### src/rtl/mem_port_arb_pkg.sv
// Shared types and constants for the memory-port arbiter: FSM states, owner and
// read/write encodings, and the latency counter width.
package mem_port_arb_pkg;

    typedef enum logic [1:0] {
        StIdle,
        StAccess,
        StDone
    } arb_state_e;

    localparam logic OWNER_CPU  = 1'b0;
    localparam logic OWNER_LDR  = 1'b1;

    localparam logic RORW_READ  = 1'b0;
    localparam logic RORW_WRITE = 1'b1;

    // Wide enough for MEM_LAT-1 with MEM_LAT up to 15.
    localparam int unsigned CNT_W = 4;

endpackage

### src/rtl/arb_rr_pick.sv
// Two-requester combinational pick: a lone requester wins; a tie goes to the loader
// under fixed priority, otherwise to whichever requester was not served last.
module arb_rr_pick
    import mem_port_arb_pkg::*;
(
    input  logic [1:0] req,
    input  logic       last,
    input  logic       ldr_prio,
    output logic       winner
);

    always_comb begin
        winner = OWNER_CPU;
        if (req == 2'b11) begin
            winner = ldr_prio ? OWNER_LDR : ~last;
        end else if (req[1]) begin
            winner = OWNER_LDR;
        end
    end

endmodule

### src/rtl/mem_port_arb.sv
// CPU/loader arbiter and access sequencer for the single-port program/data memory.
// Every output is a flop; each access holds MEM_EN for MEM_LAT cycles, then pulses DONE.
module mem_port_arb
    import mem_port_arb_pkg::*;
#(
    parameter int unsigned AW       = 8,
    parameter int unsigned DW       = 16,
    parameter int unsigned MEM_LAT  = 2,
    parameter bit          LDR_PRIO = 1'b0
) (
    input  logic          CLK,
    input  logic          RESET_N,
    input  logic          CPU_REQ,
    input  logic          CPU_RORW,
    input  logic [AW-1:0] CPU_ADDR,
    input  logic [DW-1:0] CPU_WDATA,
    output logic          CPU_DONE,
    input  logic          LDR_REQ,
    input  logic          LDR_RORW,
    input  logic [AW-1:0] LDR_ADDR,
    input  logic [DW-1:0] LDR_WDATA,
    output logic          LDR_DONE,
    output logic [DW-1:0] RDATA,
    output logic          BUSY,
    output logic          OWNER,
    output logic          MEM_EN,
    output logic          RORW,
    output logic [AW-1:0] MEM_ADDR,
    output logic [DW-1:0] MEM_WDATA,
    input  logic [DW-1:0] MEM_RDATA
);

    localparam logic [CNT_W-1:0] CNT_INIT = CNT_W'(MEM_LAT - 1);

    arb_state_e       state_q, state_d;
    logic [CNT_W-1:0] cnt_q, cnt_d;
    logic             last_q, last_d;
    logic             owner_q, owner_d;
    logic             rorw_q, rorw_d;
    logic [AW-1:0]    addr_q, addr_d;
    logic [DW-1:0]    wdata_q, wdata_d;
    logic [DW-1:0]    rdata_q, rdata_d;
    logic             mem_en_q, mem_en_d;
    logic             busy_q, busy_d;
    logic             cpu_done_q, cpu_done_d;
    logic             ldr_done_q, ldr_done_d;
    logic             winner;

    arb_rr_pick u_pick (
        .req      ({LDR_REQ, CPU_REQ}),
        .last     (last_q),
        .ldr_prio (LDR_PRIO),
        .winner   (winner)
    );

    always_comb begin
        state_d    = state_q;
        cnt_d      = cnt_q;
        last_d     = last_q;
        owner_d    = owner_q;
        rorw_d     = rorw_q;
        addr_d     = addr_q;
        wdata_d    = wdata_q;
        rdata_d    = rdata_q;
        mem_en_d   = 1'b0;
        busy_d     = 1'b0;
        cpu_done_d = 1'b0;
        ldr_done_d = 1'b0;

        case (state_q)
            StIdle: begin
                if (CPU_REQ || LDR_REQ) begin
                    owner_d  = winner;
                    rorw_d   = (winner == OWNER_LDR) ? LDR_RORW  : CPU_RORW;
                    addr_d   = (winner == OWNER_LDR) ? LDR_ADDR  : CPU_ADDR;
                    wdata_d  = (winner == OWNER_LDR) ? LDR_WDATA : CPU_WDATA;
                    cnt_d    = CNT_INIT;
                    mem_en_d = 1'b1;
                    busy_d   = 1'b1;
                    state_d  = StAccess;
                end
            end
            StAccess: begin
                busy_d = 1'b1;
                if (cnt_q == '0) begin
                    if (rorw_q == RORW_READ) begin
                        rdata_d = MEM_RDATA;
                    end
                    cpu_done_d = (owner_q == OWNER_CPU);
                    ldr_done_d = (owner_q == OWNER_LDR);
                    state_d    = StDone;
                end else begin
                    mem_en_d = 1'b1;
                    cnt_d    = cnt_q - CNT_W'(1);
                end
            end
            StDone: begin
                last_d  = owner_q;
                state_d = StIdle;
            end
            default: begin
                state_d = StIdle;
            end
        endcase
    end

    // Pointer resets to "loader served last" so the CPU takes the first tie.
    always_ff @(posedge CLK or negedge RESET_N) begin
        if (!RESET_N) begin
            state_q    <= StIdle;
            cnt_q      <= '0;
            last_q     <= OWNER_LDR;
            owner_q    <= OWNER_CPU;
            rorw_q     <= RORW_READ;
            addr_q     <= '0;
            wdata_q    <= '0;
            rdata_q    <= '0;
            mem_en_q   <= 1'b0;
            busy_q     <= 1'b0;
            cpu_done_q <= 1'b0;
            ldr_done_q <= 1'b0;
        end else begin
            state_q    <= state_d;
            cnt_q      <= cnt_d;
            last_q     <= last_d;
            owner_q    <= owner_d;
            rorw_q     <= rorw_d;
            addr_q     <= addr_d;
            wdata_q    <= wdata_d;
            rdata_q    <= rdata_d;
            mem_en_q   <= mem_en_d;
            busy_q     <= busy_d;
            cpu_done_q <= cpu_done_d;
            ldr_done_q <= ldr_done_d;
        end
    end

    assign CPU_DONE  = cpu_done_q;
    assign LDR_DONE  = ldr_done_q;
    assign RDATA     = rdata_q;
    assign BUSY      = busy_q;
    assign OWNER     = owner_q;
    assign MEM_EN    = mem_en_q;
    assign RORW      = rorw_q;
    assign MEM_ADDR  = addr_q;
    assign MEM_WDATA = wdata_q;

endmodule

### config.mk
export PLATFORM = asap7
export DESIGN_NAME = mem_port_arb
export DESIGN_NICKNAME = d
export VERILOG_FILES = /design/src/rtl/mem_port_arb_pkg.sv /design/src/rtl/arb_rr_pick.sv /design/src/rtl/mem_port_arb.sv
export SDC_FILE = /design/constraint.sdc
export NUM_CORES = 1
export LEC_CHECK = 0
export BUFFER_PORTS_ARGS = -buffer_cell BUFx2_ASAP7_75t_R
export CAP_MARGIN = 20
export CORE_ASPECT_RATIO = 1.1
export CORE_MARGIN = 1
export CORE_UTILIZATION = 48
export CORNER = TC
export DETAILED_ROUTE_END_ITERATION = 10
export GPL_TIMING_DRIVEN = 0
export PLACE_DENSITY = 0.87
export SYNTH_ARGS = -nofsm -noshare
export SYNTH_HDL_FRONTEND = slang
export SYNTH_HIERARCHICAL = 1
export SYNTH_MINIMUM_KEEP_SIZE = 0
export SYNTH_SLANG_ARGS = --single-unit
### constraint.sdc
# times in ps, capacitances in fF
create_clock -name CLK -period 620 [get_ports CLK]
set_input_delay 124 -clock CLK [delete_from_list [all_inputs] [get_ports CLK]]
set_output_delay 124 -clock CLK [all_outputs]
set_load 5 [all_outputs]
### asap7_excerpts/config.mk
# From asap7/config.mk (excerpt)
# The design's config.mk overrides what is set with ?=.
export DONT_USE_CELLS          = *x1p*_ASAP7* *xp*_ASAP7*
export DONT_USE_CELLS          += SDF* ICG*
export MIN_ROUTING_LAYER       ?= M2
export MIN_CLK_ROUTING_LAYER   ?= M4
export MAX_ROUTING_LAYER       ?= M7
### asap7_excerpts/tech.lef
# From asap7/lef/asap7_tech_1x_201209.lef (excerpt)
LAYER M2
  TYPE ROUTING ;
  DIRECTION HORIZONTAL ;
  WIDTH 0.018 ;
  PITCH 0.045 0.036 ;
END M2
LAYER M3
  TYPE ROUTING ;
  DIRECTION VERTICAL ;
  PITCH 0.036 ;
  WIDTH 0.018 ;
END M3
LAYER M4
  TYPE ROUTING ;
  DIRECTION HORIZONTAL ;
  PITCH 0.048 ;
  WIDTH 0.024 ;
END M4
LAYER M5
  TYPE ROUTING ;
  DIRECTION VERTICAL ;
  PITCH 0.048 ;
  WIDTH 0.024 ;
END M5
LAYER M6
  TYPE ROUTING ;
  DIRECTION HORIZONTAL ;
  PITCH 0.064 ;
  WIDTH 0.032 ;
END M6
LAYER M7
  TYPE ROUTING ;
  DIRECTION VERTICAL ;
  PITCH 0.064 ;
  WIDTH 0.032 ;
  TYPE ROUTING ;
  DIRECTION VERTICAL ;
END M7
# From asap7/lef/asap7sc7p5t_28_R_1x_220121a.lef (excerpt)
SITE asap7sc7p5t
  CLASS CORE ;
  SIZE 0.054 BY 0.270 ;
END asap7sc7p5t
### asap7_excerpts/setRC.tcl
# From asap7/setRC.tcl (excerpt)
# kohm/um and fF/um, for estimates until the routed wires are extracted.
set_layer_rc -layer M2 -resistance 4.62311E-02 -capacitance 1.84542E-01
set_layer_rc -layer M3 -resistance 3.63251E-02 -capacitance 1.53955E-01
set_layer_rc -layer M4 -resistance 2.03083E-02 -capacitance 1.89434E-01
set_layer_rc -layer M5 -resistance 1.93005E-02 -capacitance 1.71593E-01
set_layer_rc -layer M6 -resistance 1.18619E-02 -capacitance 1.76146E-01
set_layer_rc -layer M7 -resistance 1.25311E-02 -capacitance 1.47030E-01
set_wire_rc -signal -resistance 3.23151E-02 -capacitance 1.73323E-01
set_wire_rc -clock -resistance 5.13971E-02 -capacitance 1.44549E-01
### asap7_excerpts/cells.lib
/* An excerpt, not the whole library; the values are those that the flow read. Cells: for some kinds
   of gate, the type with the most total area after synthesis. It also covers part of the worst
   setup path after synthesis. Delay tables are given for some arcs of that path. Of an arc's
   conditions, only those that set its delay on the path are kept. Units and nominal conditions, the
   same in each file, are given once. Everything else is left out. */
/* asap7/lib/NLDM/asap7sc7p5t_AO_RVT_TT_nldm_211120.lib.gz */
library (asap7sc7p5t_AO_RVT_TT_nldm_211120) {
  delay_model : table_lookup;
  capacitive_load_unit (1,ff);
  leakage_power_unit : "1pW";
  time_unit : "1ps";
  voltage_unit : "1V";
  nom_temperature : 25;
  nom_voltage : 0.7;
  operating_conditions (PVT_0P7V_25C) {
    process : 1;
    temperature : 25;
    voltage : 0.7;
  }
  cell (AOI21x1_ASAP7_75t_R) {
    area : 0.11664;
    leakage_power () {
      value : 126.959;
    }
    pin (Y) {
      direction : output;
      function : "(!A1 * !B) + (!A2 * !B)";
    }
    pin (A1) {
      direction : input;
      capacitance : 1.11252;
      rise_capacitance : 1.09883;
      fall_capacitance : 1.11252;
    }
    pin (A2) {
      direction : input;
      capacitance : 0.963289;
      rise_capacitance : 0.963289;
      fall_capacitance : 0.962465;
    }
    pin (B) {
      direction : input;
      capacitance : 1.13437;
      rise_capacitance : 1.13437;
      fall_capacitance : 1.1324;
    }
  }
}
/* asap7/lib/NLDM/asap7sc7p5t_INVBUF_RVT_TT_nldm_220122.lib.gz */
library (asap7sc7p5t_INVBUF_RVT_TT_nldm_211120) {
  lu_table_template (delay_template_7x7_x1) {
    variable_1 : input_net_transition;
    variable_2 : total_output_net_capacitance;
  }
  cell (BUFx2_ASAP7_75t_R) {
    area : 0.0729;
    pin (Y) {
      direction : output;
      function : "A";
      timing () {
        related_pin : "A";
        timing_sense : positive_unate;
        timing_type : combinational;
        cell_rise (delay_template_7x7_x1) {
          index_1 ("5, 10, 20, 40, 80, 160, 320");
          index_2 ("1.44, 2.88, 5.76, 11.52, 23.04, 46.08, 92.16");
          values ( \
            "17.1391, 20.4947, 26.5415, 38.1179, 60.9729, 106.576, 197.685", \
            "18.9382, 22.2233, 28.3809, 39.8884, 62.7182, 108.327, 199.436", \
            "22.2077, 25.515, 31.5351, 43.0399, 65.9169, 111.526, 202.637", \
            "27.6291, 31.04, 37.1229, 48.6769, 71.4952, 117.088, 208.215", \
            "34.9755, 38.488, 44.615, 56.2311, 79.1033, 124.755, 215.846", \
            "44.65, 48.4698, 54.6971, 66.3408, 89.2373, 135.164, 226.117", \
            "56.8816, 61.3067, 67.9985, 79.7046, 102.412, 148.057, 239.265" \
          );
        }
      }
    }
    pin (A) {
      direction : input;
      capacitance : 0.534279;
      rise_capacitance : 0.534279;
      fall_capacitance : 0.53423;
    }
  }
  cell (INVx1_ASAP7_75t_R) {
    area : 0.04374;
    leakage_power () {
      value : 51.1588;
    }
    pin (Y) {
      direction : output;
      function : "!A";
    }
    pin (A) {
      direction : input;
      capacitance : 0.619928;
      rise_capacitance : 0.619928;
      fall_capacitance : 0.619647;
    }
  }
}
/* asap7/lib/NLDM/asap7sc7p5t_OA_RVT_TT_nldm_211120.lib.gz */
library (asap7sc7p5t_OA_RVT_TT_nldm_211120) {
  lu_table_template (delay_template_7x7_x1) {
    variable_1 : input_net_transition;
    variable_2 : total_output_net_capacitance;
  }
  cell (OA211x2_ASAP7_75t_R) {
    area : 0.11664;
    pin (Y) {
      direction : output;
      function : "(A1 * B * C) + (A2 * B * C)";
      timing () {
        related_pin : "C";
        timing_sense : positive_unate;
        timing_type : combinational;
        when : "(A1 * A2 * B)";
        cell_fall (delay_template_7x7_x1) {
          index_1 ("5, 10, 20, 40, 80, 160, 320");
          index_2 ("1.44, 2.88, 5.76, 11.52, 23.04, 46.08, 92.16");
          values ( \
            "37.0058, 41.0607, 47.5157, 58.1901, 77.7215, 115.512, 190.652", \
            "38.6479, 42.7264, 49.1665, 59.8445, 79.4002, 117.215, 192.336", \
            "42.104, 46.1781, 52.5883, 63.3702, 82.926, 120.724, 195.861", \
            "49.774, 53.8421, 60.2916, 71.0875, 90.6308, 128.458, 203.58", \
            "64.0913, 68.2256, 74.6866, 85.4773, 104.973, 142.811, 217.838", \
            "86.499, 91.0953, 98.195, 109.334, 129.061, 166.855, 241.953", \
            "118.42, 123.889, 131.769, 143.737, 163.894, 201.632, 276.585" \
          );
        }
      }
    }
    pin (A1) {
      direction : input;
      capacitance : 0.488092;
      rise_capacitance : 0.483123;
      fall_capacitance : 0.488092;
    }
    pin (A2) {
      direction : input;
      capacitance : 0.516908;
      rise_capacitance : 0.516651;
      fall_capacitance : 0.516908;
    }
    pin (B) {
      direction : input;
      capacitance : 0.393812;
      rise_capacitance : 0.393812;
      fall_capacitance : 0.387549;
    }
    pin (C) {
      direction : input;
      capacitance : 0.404454;
      rise_capacitance : 0.404454;
      fall_capacitance : 0.395856;
    }
  }
}
/* asap7/lib/NLDM/asap7sc7p5t_SEQ_RVT_TT_nldm_220123.lib */
library (asap7sc7p5t_SEQ_RVT_TT_nldm_220123) {
  cell (DFFASRHQNx1_ASAP7_75t_R) {
    area : 0.37908;
    leakage_power () {
      value : 288.555;
    }
    pin (QN) {
      direction : output;
      function : "IQN";
    }
    pin (CLK) {
      direction : input;
      capacitance : 0.462899;
      rise_capacitance : 0.462899;
      fall_capacitance : 0.461096;
    }
    pin (D) {
      direction : input;
      capacitance : 0.561679;
      rise_capacitance : 0.561679;
      fall_capacitance : 0.558755;
    }
    pin (RESETN) {
      direction : input;
      capacitance : 0.73979;
      rise_capacitance : 0.73979;
      fall_capacitance : 0.737324;
    }
    pin (SETN) {
      direction : input;
      capacitance : 1.07945;
      rise_capacitance : 1.07724;
      fall_capacitance : 1.07945;
    }
    ff (IQN,IQNN) {
      clear : "!SETN";
      clocked_on : "CLK";
      next_state : "!D";
      preset : "!RESETN";
    }
  }
}
/* asap7/lib/NLDM/asap7sc7p5t_SIMPLE_RVT_TT_nldm_211120.lib.gz */
library (asap7sc7p5t_SIMPLE_RVT_TT_nldm_211120) {
  lu_table_template (delay_template_7x7_x1) {
    variable_1 : input_net_transition;
    variable_2 : total_output_net_capacitance;
  }
  cell (NAND2x1_ASAP7_75t_R) {
    area : 0.08748;
    pin (Y) {
      direction : output;
      function : "(!A) + (!B)";
      timing () {
        related_pin : "B";
        timing_sense : negative_unate;
        timing_type : combinational;
        cell_rise (delay_template_7x7_x1) {
          index_1 ("5, 10, 20, 40, 80, 160, 320");
          index_2 ("0.72, 1.44, 2.88, 5.76, 11.52, 23.04, 46.08");
          values ( \
            "8.419, 11.4826, 17.3441, 28.825, 51.5979, 97.0323, 187.847", \
            "10.162, 13.1686, 19.0423, 30.5922, 53.3917, 98.8044, 189.635", \
            "13.3084, 16.7799, 22.6515, 34.1504, 57.0868, 102.469, 193.251", \
            "17.7759, 22.5123, 29.8862, 41.8162, 64.6018, 110.272, 200.694", \
            "24.1527, 30.6965, 40.686, 55.8825, 79.3889, 124.63, 215.237", \
            "33.4962, 42.2914, 56.0224, 77.1194, 108.249, 155.287, 246.146", \
            "47.5216, 58.9688, 78.0247, 106.629, 149.89, 212.137, 307.112" \
          );
        }
      }
    }
    pin (A) {
      direction : input;
      capacitance : 0.990183;
      rise_capacitance : 0.990183;
      fall_capacitance : 0.953971;
    }
    pin (B) {
      direction : input;
      capacitance : 0.990331;
      rise_capacitance : 0.988843;
      fall_capacitance : 0.990331;
    }
  }
}
Cells and area after synthesis, for the excerpt's cell types
- instances and area (cell ; number ; area (µm²)):
    DFFASRHQNx1 ; 53 ; 20.091
    INVx1 ; 75 ; 3.280
    AOI21x1 ; 28 ; 3.266
    OA211x2 ; 27 ; 3.149
    NAND2x1 ; 27 ; 2.362
    BUFx2 ; 15 ; 1.094
    other types (22) ; 68 ; 7.348
    total ; 293 ; 40.591

Slew, load and delay along the worst setup path after synthesis
Ideal clock, no wire load.
- kind: input to register
- input arrival: 124.0 ps
- arc by arc (cell ; timing arc ; edges ; input slew (ps) ; fanout ; load capacitance (fF) ; cell delay (ps)):
    NAND2x1 ; B->Y ; fall->rise ; 0.0 ; 1 ; 0.58 ; 6.1
    OA21x2 ; A2->Y ; rise->rise ; 13.4 ; 1 ; 0.53 ; 20.7
    BUFx2 ; A->Y ; rise->rise ; 8.5 ; 6 ; 3.66 ; 23.4
    BUFx2 ; A->Y ; rise->rise ; 20.0 ; 10 ; 9.90 ; 39.8
    NAND2x1 ; A->Y ; rise->fall ; 46.8 ; 1 ; 0.40 ; 12.3
    OA211x2 ; C->Y ; fall->fall ; 10.8 ; 1 ; 1.13 ; 38.0
    AOI21x1 ; B->Y ; fall->rise ; 14.5 ; 1 ; 0.56 ; 12.5
- arrival time: 276.7 ps
- required time: 592.3 ps
- setup slack: 315.6 ps

==> results.md <==
* Hold EP: MEM_ADDR[7]
* Antenna-violating nets left at 0
* Leak at 35.9 nW
* Yosys top cell area share at 49.5%
* Crit-path max cell delay at 64 ps
* Area contributors post-synth: DFFASRHQNx1 49%, INVx1 8.1%, AOI21x1 8.0%
* M3 Routed Length at 420 µm
* Area growth syn-to-layout at 33.4%
* Setup TNS at 0 ps
* CTS buffer count at 5
* HP Start: MEM_ADDR[7]
* Final net count at 537
* Synth Flop Type: DFFASRHQNx1
* Worst hold path class: reg2reg
* Flops & latches, synth at 53
* Count leader, synth: INVx1
* Synthesized area per cell at 0.139 µm²
* Die area at 125 µm²
* Die width at 10.8 µm
* Vias in the first global route at 3093
* GRT Residual Overflow at 0
* Share of layout cells above drive strength 1 at 41.5%
* R2R Setup Slk at 347 ps
* WS Path Type: reg2out
* Starting density of the core at 49.4%
* Post-CTS Resized at 0
* Mapped cell area at 40.6 µm²
* Setup bufs post-CTS at 0
* Hold Crit Depth at 1
* Ports at 116
* Worst vdd ir at 2440 µV
* Yosys warning count at 33
* Post-Route WL at 876 µm
* Fmax at 3200 MHz
* H-tree depth at 2
* Post-route DRC at 0
* Drt first-iter violations at 88
* Core Region at 82.2 µm²
* Clk buf depth at 2
* Max Used Layer: M5
* Pwr/cell area at 10600 mW/mm²
* Distinct cells, synth at 28
* Critical path cell sequence: BUFx3, INVx2, BUFx2
* First-pass GRT wire length at 1.42 mm
* Routability Congestion at 0.544
* WL M4 at 141 µm
* Final setup vio count at 0
* Rows at 35
* Critical Path Fanout Max at 9
* M2 Wirelength at 278 µm
* Die height at 11.6 µm
* Synth area leader: DFFASRHQNx1
* Critical Path RT at 496 ps
* Final Util at 65.9%
* DR WL/cell at 1.63 µm
* Count of final hold-check violations at 0
* Synth Instances at 293
* RSZ-0062 raised after global routing: no
* R2r endpoint: MEM_ADDR[3]
* Final worst-path cycle share at 50.5%
* Worst r2r path cells at 8
* Sequential-to-total area share from yosys stat at 49.5%
* Sink Count at 53
* Critical Path AT at 189 ps
* R2R Path Start: last_q
* Outcome: finished clean
* Proportion of synthesized flip-flops having asynchronous set or reset at 100%
* Critical-path top delay cell: DFFASRHQNx1
* Crit path capture type: output port
* Post-route minimum period at 313 ps
* Worst-path clk slew at 49 ps
* Total GRT Usage at 8.84%
* Vias per cell at 5.79
* DR vias at 3116
* Power Total at 574 µW
* Fin. max-slew vios at 0
* Tightest Pin Transition at 239 ps
* Final HPWL DP at 713 µm
* Post-CTS Hold Buffers at 0
* First-pass DRT Iterations at 4
* Worst-Skew Late Latency at 59 ps
* Clk_skew at 6.44 ps
* PortBufs at 115
* Inserted Diodes at 0
* Largest net degree at the start of global routing at 54
* CTS tree: done
* Top cells by count, synth: 75 x INVx1, 53 x DFFASRHQNx1, 28 x AOI21x1
* Root Buffer: BUFx2
* Max cap viols at 0
* Startpoint types: register
* Slew headroom at 25.2%
registers in the layout, summed over array words and instances, names as in the netlist:
signal,flops
MEM_WDATA,16
RDATA,16
MEM_ADDR,8
cnt_q,4
state_q,2
BUSY,1
CPU_DONE,1
LDR_DONE,1
MEM_EN,1
OWNER,1
RORW,1
last_q,1
metal layers:
layer | global-route usage [%] | up-vias
M7 | 0 | -
M1 | - | 1242
M6 | 0 | 0
M5 | 2.23 | 0
M4 | 6.32 | 51
M2 | 17.1 | 1608
M3 | 18.0 | 215
worst max-delay path by stage:
stage / slack [ps] / start / cells past startpoint / end
floorplan: 316 / CPU_REQ / 7 / MEM_WDATA[1]
global placement: 281 / CPU_REQ / 8 / MEM_WDATA[3]
detailed placement: 277 / CPU_REQ / 8 / MEM_ADDR[3]
CTS: 305 / RORW / 3 / RORW
global route: 299 / RORW / 3 / RORW
finish: 307 / RORW / 3 / RORW
metrics by stage:
stage	cell area, µm²	hold slack [ps]	setup WS, ps	cells
finish	54.2	55.2	307	538
global route	54.2	57.5	299	538
CTS	54.2	55.3	305	538
detailed placement	53.3	57.8	277	530
global placement	53.3	57.7	281	530
floorplan	42.9	56.0	316	345
critical path: cells and delay by family, from the launching register on:
kind / cells / cell delay [ps]
buffers and inverters: 3 / 66
DFF: 1 / 64
report_power, final:
group	internal, mW	switching, mW	leakage, nW	total [mW]
Sequential	0.166	0.0290	9.33	0.195
Clock	0.0226	0.0319	1.06	0.0545
Combinational	0.132	0.192	25.5	0.324
Total	0.321	0.253	35.9	0.574
layout make-up:
cell class / count / area, µm²
tie cells: 54 / 2.36
clock inverters: 1 / 0.0875
plain buffers: 22 / 2.17
multi-input cells: 140 / 14.9
fillers: 467 / 28.0
repair buffers: 115 / 8.38
inverters: 76 / 3.34
well taps: 70 / 2.04
flip-flops and latches: 53 / 20.1
clock buffers: 7 / 0.773
cell families (layout without fill, tap and decap cells):
family,Yosys count,after routing,synth area share [%]
buf+inv,98,221,13.6
compound gates,78,78,21.6
simple gates,62,62,15.1
flops,53,53,49.5
other cells,2,54,0.216
cells in the final DEF (no fill, tap or decap), drive strengths merged, types with 2 or more instances in the layout:
cell and count:
OA21 2, NAND3 2, AO21 19, OA211 27
AOI21 28, INV 77, AND3 2, TIEHI 53
AND5 16, NAND2 27, AND4 2, BUF 144
OR3 3, AND2 6, DFFASRHQN 53
(Power assumes the default switching activity.)
